--- config.mk ---
export PLATFORM = ihp-sg13g2
export DESIGN_NAME = core_sequencer
export DESIGN_NICKNAME = d
export VERILOG_FILES = /design/src/rtl/core_sequencer.sv
export SDC_FILE = /design/constraint.sdc
export NUM_CORES = 1
export LEC_CHECK = 0
export BUFFER_PORTS_ARGS = -buffer_cell sg13g2_buf_2
export CORE_ASPECT_RATIO = 0.9
export CORE_MARGIN = 20
export CORE_UTILIZATION = 44
export CTS_BUF_LIST = sg13g2_buf_4
export DETAILED_ROUTE_END_ITERATION = 8
export GPL_TIMING_DRIVEN = 0
export PLACE_DENSITY = 0.91
export SLEW_MARGIN = 0
export SYNTH_ARGS = -nofsm -noshare
export SYNTH_HDL_FRONTEND = slang
export SYNTH_SLANG_ARGS = --single-unit
--- constraint.sdc ---
create_clock -name clk -period 1.1 [get_ports clk]
set_input_delay 0.275 -clock clk [delete_from_list [all_inputs] [get_ports clk]]
set_output_delay 0.275 -clock clk [all_outputs]
set_load 0.005 [all_outputs]
--- src/rtl/core_sequencer.sv ---
// Multi-cycle control sequencer: owns PC and IR and walks each instruction through
// FETCH, DECODE, EXEC or MEM, plus HALT/resume. Optional retire counter: SEQ_RETIRE_CNT_EN.
module core_sequencer #(
    parameter int              PC_W     = 16,
    parameter logic [PC_W-1:0] RESET_PC = '0
) (
    input  logic            clk,
    input  logic            rst_n,
    input  logic [31:0]     instr_in,
    input  logic            imem_ready,
    input  logic            ldst,
    input  logic            snl,
    input  logic            halt,
    input  logic            en,
    input  logic            branch,
    input  logic            to_pc,
    input  logic            write_enable,
    input  logic            set_flags,
    input  logic            cond_true,
    input  logic [PC_W-1:0] branch_target,
    input  logic            dmem_ready,
    input  logic            resume,
    output logic [PC_W-1:0] pc,
    output logic [31:0]     ir,
    output logic            imem_req,
    output logic            dmem_req,
    output logic            dmem_we,
    output logic            rf_we,
    output logic            flags_we,
    output logic            halted,
    output logic [2:0]      state,
    output logic [31:0]     retired
);

    typedef enum logic [2:0] {
        S_IDLE   = 3'd0,
        S_FETCH  = 3'd1,
        S_DECODE = 3'd2,
        S_EXEC   = 3'd3,
        S_MEM    = 3'd4,
        S_HALT   = 3'd5
    } state_t;

    state_t          r_state;
    state_t          w_next;
    logic [PC_W-1:0] r_pc;
    logic [PC_W-1:0] w_pc_next;
    logic [PC_W-1:0] w_pc_inc;
    logic [31:0]     r_ir;
    logic            w_ir_load;
    logic            w_imem_req;
    logic            w_dmem_req;
    logic            w_dmem_we;
    logic            w_rf_we;
    logic            w_flags_we;
    logic            w_halted;

    assign w_pc_inc = r_pc + {{(PC_W-1){1'b0}}, 1'b1};

    always_ff @(posedge clk or negedge rst_n) begin
        if (!rst_n) begin
            r_state <= S_IDLE;
            r_pc    <= RESET_PC;
            r_ir    <= '0;
        end else begin
            r_state <= w_next;
            r_pc    <= w_pc_next;
            if (w_ir_load) begin
                r_ir <= instr_in;
            end
        end
    end

    always_comb begin
        w_next     = r_state;
        w_pc_next  = r_pc;
        w_ir_load  = 1'b0;
        w_imem_req = 1'b0;
        w_dmem_req = 1'b0;
        w_dmem_we  = 1'b0;
        w_rf_we    = 1'b0;
        w_flags_we = 1'b0;
        w_halted   = 1'b0;
        case (r_state)
            S_IDLE: begin
                w_next = S_FETCH;
            end
            S_FETCH: begin
                w_imem_req = 1'b1;
                if (imem_ready) begin
                    w_ir_load = 1'b1;
                    w_next    = S_DECODE;
                end
            end
            S_DECODE: begin
                if (halt) begin
                    w_next = S_HALT;
                end else if (ldst) begin
                    w_next = S_MEM;
                end else begin
                    w_next = S_EXEC;
                end
            end
            S_EXEC: begin
                w_rf_we    = write_enable & en;
                w_flags_we = set_flags & en;
                w_pc_next  = (to_pc | (branch & cond_true)) ? branch_target : w_pc_inc;
                w_next     = S_FETCH;
            end
            S_MEM: begin
                // Request strobes stay up through wait cycles; the load writeback
                // lands in the completing cycle.
                w_dmem_req = 1'b1;
                w_dmem_we  = snl;
                if (dmem_ready) begin
                    w_rf_we   = ~snl;
                    w_pc_next = w_pc_inc;
                    w_next    = S_FETCH;
                end
            end
            S_HALT: begin
                w_halted = 1'b1;
                if (resume) begin
                    w_pc_next = w_pc_inc;
                    w_next    = S_FETCH;
                end
            end
            default: begin
                w_next = S_IDLE;
            end
        endcase
    end

    // Gating with rst_n keeps every strobe low in the reset cycle itself.
    assign imem_req = rst_n & w_imem_req;
    assign dmem_req = rst_n & w_dmem_req;
    assign dmem_we  = rst_n & w_dmem_we;
    assign rf_we    = rst_n & w_rf_we;
    assign flags_we = rst_n & w_flags_we;
    assign halted   = rst_n & w_halted;

    assign pc    = r_pc;
    assign ir    = r_ir;
    assign state = r_state;

`ifdef SEQ_RETIRE_CNT_EN
    logic [31:0] r_retired;
    logic        w_retire;

    assign w_retire = (r_state == S_EXEC) | ((r_state == S_MEM) & dmem_ready);

    always_ff @(posedge clk or negedge rst_n) begin
        if (!rst_n) begin
            r_retired <= '0;
        end else if (w_retire) begin
            r_retired <= r_retired + 32'd1;
        end
    end

    assign retired = r_retired;
`else
    assign retired = '0;
`endif

endmodule

# [Yosys cells after proc, flatten, opt, wreduce, memory -nomap -nowiden]
# Index checks and enable logic that the tools add are counted.
[word_totals] reg_bits=51 inputBits=62
[classes] addsub=1 eq_ne=8 mux=19 n_bitwise=11 n_reduce_logical=5
[ops] op="$mux 16" count=3
[ops] op="$pmux 16 s3" count=1
[ops] op="$add 16x1->16 const B" count=1
[ops] op="$mux 3" count=5
[ops] op="$pmux 3 s5" count=1
[ops] op="$and 1x1->1" count=9
[ops] op="$mux 1" count=8
[ops] op="$eq 3x2->1 const B" count=2
[ops] op="$eq 3x3->1 const B" count=2
[ops] op="$ne 2x2->1 const B" count=3
[ops] op="$reduce_and 3->1" count=2
[ops] op="$eq 3x1->1 const B" count=1
[ops] op="$logic_not 3->1" count=1
[ops] op="$reduce_bool 3->1" count=1
[ops] op="$pmux 1 s2" count=1
[ops] op="$reduce_or 2->1" count=1
[ops] op="$not 1->1" count=1
[ops] op="$or 1x1->1" count=1

# [Longest topological paths before layout]
# Gate-level depths: netlist of run 1.
[depth] ltp_word=4 ltp_mapped=6 mapped_depth_nobuf=4

# [Least setup slack after synthesis of run 1]
# No wires, ideal clock.
[synth_timing] path_kind="flip-flop to flip-flop" from="register r_state[0] (netlist: state[0])" to="register r_ir[10] (netlist: ir[10])" setup_time_ns=0.122 arrival_time_ns=0.928 required_ns=0.978 slack_ns=0.050 path_stages_with_launch=6 path_buffers=2 cell_sequence="dfrbpq_1 > buf_8 > nand2_1 > nor3_2 > buf_8 > mux2_1"
[synth_via] elab_chain_len=2
[synth_rtl] element="start: declaration" line="44" source="state_t r_state;"
[synth_rtl] element="start signal: assignment" line="66" source="r_state <= w_next;"
[synth_rtl] element="$eq 3x1->1" line="84" source="case (r_state)"
[synth_rtl] element="$mux 1" line="84"
[synth_rtl] element="end signal: assignment" line="69" source="r_ir <= instr_in;"
[synth_rtl] element="end: declaration" line="49" source="logic [31:0] r_ir;"
# Every way passes these cells.
# A chain may end at the register's enable or synchronous reset.

# [Worst setup path after layout of run 1]
[layout_timing] from="register r_state[2] (netlist: state[2])" to="output port rf_we"
[layout_via] elab_chain_len=3 elab_cells_between_ends=4 cone_classes="eq/ne (2); mux (1); bitwise (1)"
[layout_rtl] element="$eq 3x3->1 / $eq 3x2->1 (equally long branches)" line="84"
[layout_rtl] element="$pmux 1 s2 *" line="84"
[layout_rtl] element="$and 1x1->1 *" line="138" source="assign rf_we = rst_n & w_rf_we;"
[layout_rtl] element="end: declaration" line="28" source="output logic rf_we,"
# Every way passes the cells marked *; elsewhere a longest branch is shown, timed or not.

==> results.cfg, run 1 <==
[drt]
wire_per_inst_um = 29.53
wl_metal4_um = 975
first_iter_violations = 284
first_pass_iters = 4
drc = 0
viasPerCell = 5.550
metal3_wirelength_mm = 5.902
wirelength_mm = 14.89
ant_nets = 0
vias = 2797
wl_metal2_mm = 7.971

[clocking]
cts_buffers = 9
ctsHoldBuffers = 0
cts_sinks = 51
path_clk_slew_ns = 0.05
insertion_delay_ns = 0.23
cts_root_buf = buf_4
clock_path_buffers = 2
htree_levels = 3
cts_tree = built

[sta]
hold_viol = 0
setup_ws_ns = -0.2114
drv_fanout = 0
tightest_slew_ns = 0.2333
relSlewSlack_pct = 90.69
finalCritPeriodShare_pct = 119.2
setup_viol = 22
fmax_mhz = 762.5
report.final.slew_viol_count = 0
min_period_ns = 1.311
rsz0062_at_grt = true
whs_ns = 0.2306
skew_ns = 0.006185
tns_ns = -2.240

[global_route]
grt_start_max_net_pins = 9
gr-total-overflow = 0
grt_pass1_wl_mm = 20.76
grt_usage_pct = 8.779
first_global_vias = 2829
antenna_found_initial = 0

[worst_setup_path]
crit_top_cell = buf_8
crit_slowest_cell = dfrbpq_2
required_ns = 0.82
critPathMaxFanout = 4
crit_path_end_kind = output port
worstPathArrival_ns = 1.04
startpoint_type = flip-flop
path_class = reg2out
cpLargestDelayFamily = buffers and inverters
cp_num_buf_inv = 3
slowest_delay_ns = 0.20
crit_chain = buf_8 > nand2b_1 > buf_8 > nor3_2 > nand3b_1 > o21ai_1 > buf_2

[status]
status = finished with violations
violations = setup timing

[floorplan]
initial_core_util_pct = 47.05
pin_count = 151
row_count = 25
die_y_um = 140.6
core_um2 = 10520
dieWidth_um = 151.8
die_area_um2 = 21350
tap_cells = 0

[logic_synthesis]
synth_top_cell_area_share_pct = 50.46
syn_inst = 276
synth_top_area_cell = dfrbpq_1
postSynthAreaPerCell_um2 = 17.94
synth-seq-cells = 51
ys_top_cells_by_area = dfrbpq_1, mux2_1, buf_1
yosysSeqAreaShare_pct = 50.46
yosys_warnings = 1
syn-cell-area_um2 = 4951
synth.distinct_cells = 30

[place]
place_inst = 451
gp_congestion = 0.6068
port_buffers = 118
post-dp-hpwl_mm = 11.30

[cells_and_area]
drive_above_1_share_pct = 38.10
fill_cells = 478
antenna_cells = 0
synthToLayoutAreaGrowth_pct = 51.92
fin_cells = 504
final_nets = 563

[pwr]
p_leak_uw = 0.2537
power.density_nw_per_um2 = 1165
irDropWorstVdd_uv = 10630

[min_path]
hold_class = in2reg

[job]
cap_violations = 0
==> Yosys cell counts, drive strengths merged <==
| cell type | n |
|---|---|
| dfrbpq | 51 |
| buf | 47 |
| mux2 | 35 |
| o21ai | 22 |
| inv | 17 |
| nor2 | 16 |
| a21o | 14 |
| a22oi | 12 |
| nand3b | 10 |
| nor3 | 9 |
| a21oi | 8 |
| nand4 | 5 |
| or2 | 5 |
| a221oi | 4 |
| nand2 | 4 |
| nand3 | 4 |
| and2 | 3 |
| and3 | 2 |
| and4 | 2 |
| nand2b | 2 |
| nor2b | 2 |
| nor4 | 1 |
| tielo | 1 |
==> area by class of cell <==
cell class	count	area (µm²)	share of cell area [%]
Multi-Input combinational cell	160	1980	26.31
Tie cell	32	232.2	3.087
Sequential cell	51	2509	33.36
Clock buffer	9	130.6	1.737
Buffer	45	515.3	6.850
Inverter	17	92.53	1.230
Timing Repair Buffer	185	2036	27.06
Clock inverter	5	27.22	0.3618
==> per-stage QoR <==
stage	setup slack (ns)	instance area (µm²)	util (%)	total power [µW]
2_1_floorplan	0.05049	5176	-	5607
3_3_place_gp	-0.5666	6247	59.36	6712
3_5_place_dp	-0.5316	6436	61.16	6958
4_1_cts	-0.2264	7102	67.48	8222
5_1_grt	-0.2845	7523	71.48	9186
6_report	-0.2114	7523	71.48	8764
==> routing by layer <==
layer,part of all wire (%),track usage [%]
Metal2,54,23.22
Metal5,0.24,0
Metal4,6.6,0.3492
Metal3,40,12.97
==> power by group <==
| part | internal (µW) | total (µW) | switching [µW] |
|---|---|---|---|
| sequential | 3730 | 4110 | 380 |
| clock | 316 | 728 | 412 |
| combinational | 2370 | 3920 | 1550 |
| total | 6420 | 8760 | 2350 |
==> timing repair <==
item	in CTS	in global routing
pin swaps	11	26
endpoints found under the setup margin	56	49
setup buffers	24	20
gates resized for setup	54	46
endpoints found under the hold margin	0	0
==> sequential cells by signal (all words and copies together) (netlist names) <==
name,cells
ir,32
pc,16
state,3
==> worst reg2reg max path, stage by stage, from the launching register on <==
cell	delay, ns
dfrbpq_2	0.20
buf_8	0.08
buf_1	0.08
nor2b_2	0.13
a22oi_1	0.08
buf_2	0.12
buf_2	0.09
buf_8	0.08
a21o_1	0.11
a221oi_1	0.15
==> cell usage in the layout (no fill, tap or decap) <==
| cell | synthesis | final |
|---|---|---|
| buf_2 | 4 | 127 |
| buf_1 | 36 | 70 |
| dfrbpq_1 | 51 | 45 |
| mux2_1 | 35 | 35 |
| tielo | 1 | 32 |
| buf_8 | 5 | 25 |
| inv_1 | 17 | 22 |
| o21ai_1 | 22 | 22 |
| nor2_1 | 15 | 14 |
| a21o_1 | 14 | 14 |
| a22oi_1 | 12 | 12 |
| buf_4 | 2 | 11 |
| nand3b_1 | 10 | 10 |
| buf_16 | 0 | 6 |
| dfrbpq_2 | 0 | 6 |
| nand4_1 | 5 | 5 |
| nor3_2 | 1 | 5 |
| or2_1 | 5 | 5 |
| a21oi_1 | 7 | 5 |
| nand3_1 | 4 | 4 |
| a221oi_1 | 4 | 4 |
| nor3_1 | 8 | 4 |
| and2_1 | 3 | 3 |
| a21oi_2 | 1 | 3 |
| nor2b_2 | 0 | 2 |
| nand2b_1 | 2 | 2 |
| nand2_1 | 4 | 2 |
| nor2_2 | 1 | 2 |
| nand2_2 | 0 | 2 |
| and3_2 | 1 | 1 |
| and4_2 | 0 | 1 |
| and3_1 | 1 | 1 |
| nor4_2 | 0 | 1 |
| and4_1 | 2 | 1 |
==> final timing paths <==
check / start / slack [ns] / cells past startpoint / to
worst min register to register: ir[7]$_DFFE_PN0P_ / 0.32 / 1 / ir[7]$_DFFE_PN0P_
worst max register to register: state[2]$_DFFE_PN0P_ / -0.16 / 9 / pc[6]$_DFFE_PN0P_
min in group asynchronous: rst_n / 0.40 / 2 / pc[2]$_DFFE_PN0P_
worst max-delay path: state[2]$_DFFE_PN0P_ / -0.21 / 7 / rf_we
worst min-delay path: instr_in[3] / 0.23 / 2 / ir[3]$_DFFE_PN0P_
max in group asynchronous: rst_n / 0.31 / 3 / ir[24]$_DFFE_PN0P_
==> kinds of logic after synthesis <==
| group | Yosys count | share of synthesized area (%) |
|---|---|---|
| flops | 51 | 50.46 |
| simple gates | 65 | 12.72 |
| compound gates | 60 | 13.00 |
| mux | 35 | 12.83 |
| buf+inv | 64 | 10.85 |
| other cells | 1 | 0.1466 |
(Power assumes the default switching activity.)
==> inputs of run 2 (changes only) <==
--- a/config.mk
+++ b/config.mk
@@ -6,12 +6,10 @@
 export NUM_CORES = 1
 export LEC_CHECK = 0
 export BUFFER_PORTS_ARGS = -buffer_cell sg13g2_buf_2
-export CORE_ASPECT_RATIO = 0.9
 export CORE_MARGIN = 20
 export CORE_UTILIZATION = 44
 export CTS_BUF_LIST = sg13g2_buf_4
 export DETAILED_ROUTE_END_ITERATION = 8
-export GPL_TIMING_DRIVEN = 0
 export PLACE_DENSITY = 0.91
 export SLEW_MARGIN = 0
 export SYNTH_ARGS = -nofsm -noshare
==> run 2 against run 1 <==
Against the previous run:
- the run still ends with setup timing unresolved
- sequential power fell by 1%
- clock skew rose by 0.00088 ns
- total power fell by 6.9%
- cell count fell by 5.4%
- non-clock buffer count fell by 27
- global-route usage fell by 0.79 points
- clock power fell by 2%
- register-to-register slack improved by 0.06 ns
- count of clock-buffer cells in the layout did not move
- critical path type unchanged
- largest cell class is now registers
==> results.cfg, run 2 (synthesized netlist as in run 1, its figures left out) <==
[floorplan]
pin_count = 151
die_area_um2 = 21340
dieWidth_um = 146.1
initial_core_util_pct = 45.94
tap_cells = 0
die_y_um = 146.1
row_count = 27
core_um2 = 10780

[sta]
hold_viol = 0
setup_ws_ns = -0.1555
fmax_mhz = 796.5
whs_ns = 0.2343
setup_viol = 20
relSlewSlack_pct = 91.13
tightest_slew_ns = 0.2224
finalCritPeriodShare_pct = 114.1
rsz0062_at_grt = true
report.final.slew_viol_count = 0
min_period_ns = 1.255
skew_ns = 0.007063
drv_fanout = 0

[global_route]
grt_pass1_wl_mm = 18.85
gr-total-overflow = 0
first_global_vias = 2682
grt_start_max_net_pins = 9
grt_usage_pct = 7.985
antenna_found_initial = 0

[worst_setup_path]
crit_chain = buf_2 > nand2b_2 > nor3_2 > buf_1 > and2_1 > buf_2
critPathMaxFanout = 2
cp_num_buf_inv = 3
cpLargestDelayFamily = simple AND/OR/NAND/NOR gates
crit_top_cell = buf_2
worstRegToRegCells = 10
crit_path_end_kind = output port
worstReg2RegStart = state[1]$_DFFE_PN0P_
regToRegEndpoint = pc[12]$_DFFE_PN0P_
worstPathArrival_ns = 0.98
startpoint_type = flip-flop
path_class = reg2out
rrSetupSlack_ns = -0.10
required_ns = 0.82
crit_slowest_cell = dfrbpq_1
slowest_delay_ns = 0.19

[cells_and_area]
fin_cells = 477
antenna_cells = 0
final_cell_mix = buf_2, buf_1, dfrbpq_1
drive_above_1_share_pct = 36.48
fill_cells = 537
largest_register_ffs = 32
synthToLayoutAreaGrowth_pct = 40.23
final_common_cell = buf_2
final_nets = 536
seq_area_um2 = 2500
utilization_pct = 64.43
multi_input_area_um2 = 1954

[pwr]
power.density_nw_per_um2 = 1175
power_uw = 8157
p_leak_uw = 0.2914
irDropWorstVdd_uv = 9362

[job]
cap_violations = 0

[status]
status = finished with violations
violations = setup timing

[place]
post-place-ws_ns = -0.1141
place_inst = 438
post-dp-hpwl_mm = 10.72
port_buffers = 118
gp_congestion = 0.5812

[min_path]
hold_depth = 2
holdPathEnd = ir[29]$_DFFE_PN0P_
hold_class = in2reg
hold_start = instr_in[29]

[drt]
first_iter_violations = 180
wirelength_mm = 13.48
first_pass_iters = 4
vias = 2662
viasPerCell = 5.581
ant_nets = 0
wire_per_inst_um = 28.25
drc = 0

[clocking]
cts_root_buf = buf_4
cts_buffers = 9
clock_path_buffers = 2
cts_tree = built
cts_sinks = 51
insertion_delay_ns = 0.23
htree_levels = 3
path_clk_slew_ns = 0.05
ctsHoldBuffers = 0
run 2: cell types whose count changed in the layout (fill, tap and decap cells not counted), moves of 3 or more:
cell | previous run | this run
buf_16 | 6 | 0
dfrbpq_1 | 45 | 50
buf_1 | 70 | 52
buf_2 | 127 | 130
dfrbpq_2 | 6 | 1
buf_4 | 11 | 14
buf_8 | 25 | 16
run 2: stage by stage:
stage	setup TNS, ns	instance area [µm²]
after floorplan	0	5176
after global placement	-0.5512	6350
after detailed placement	-0.8512	6350
after CTS	-0.8028	6584
after global routing	-3.300	6944
final	-1.395	6944
run 2: where the power goes:
part           internal [µW]  switching [µW]
clock network            316             399
registers               3720             334
logic                   1960            1430
total                   5990            2160
run 2: layer usage:
layer   vias up  wire length, µm  global-route usage, %
Metal1     1350                -                      -
Metal3       91             5746                  12.16
Metal2     1219             7218                  20.71
Metal4        2              507                 0.1293
Metal5        -                3                      0
run 2: cell type report:
class / count / share of cell area [%]
clock buffer: 9 / 1.881
multi-input combinational: 160 / 28.14
sequential: 51 / 36.01
timing repair buffer: 203 / 28.90
inverter: 17 / 1.333
tie: 32 / 3.345
clock inverter: 5 / 0.3920
run 2: worst max path at each step:
| stage | end | start | cells after the start | slack, ns |
|---|---|---|---|---|
| detailed placement | pc[2]$_DFFE_PN0P_ | dmem_ready | 7 | -0.11 |
| global route | rf_we | state[1]$_DFFE_PN0P_ | 6 | -0.23 |
| global placement | pc[13]$_DFFE_PN0P_ | dmem_ready | 6 | -0.07 |
| finish | dmem_we | state[1]$_DFFE_PN0P_ | 6 | -0.16 |
| floorplan | ir[10]$_DFFE_PN0P_ | state[0]$_DFFE_PN0P_ | 5 | 0.05 |
| CTS | dmem_we | state[1]$_DFFE_PN0P_ | 6 | -0.15 |
run 2: repair_timing:
action                     4_1_cts  5_1_grt
gates resized for setup         10       31
setup endpoints to repair       10       43
pin swaps                        6       16
setup buffers                    6       20
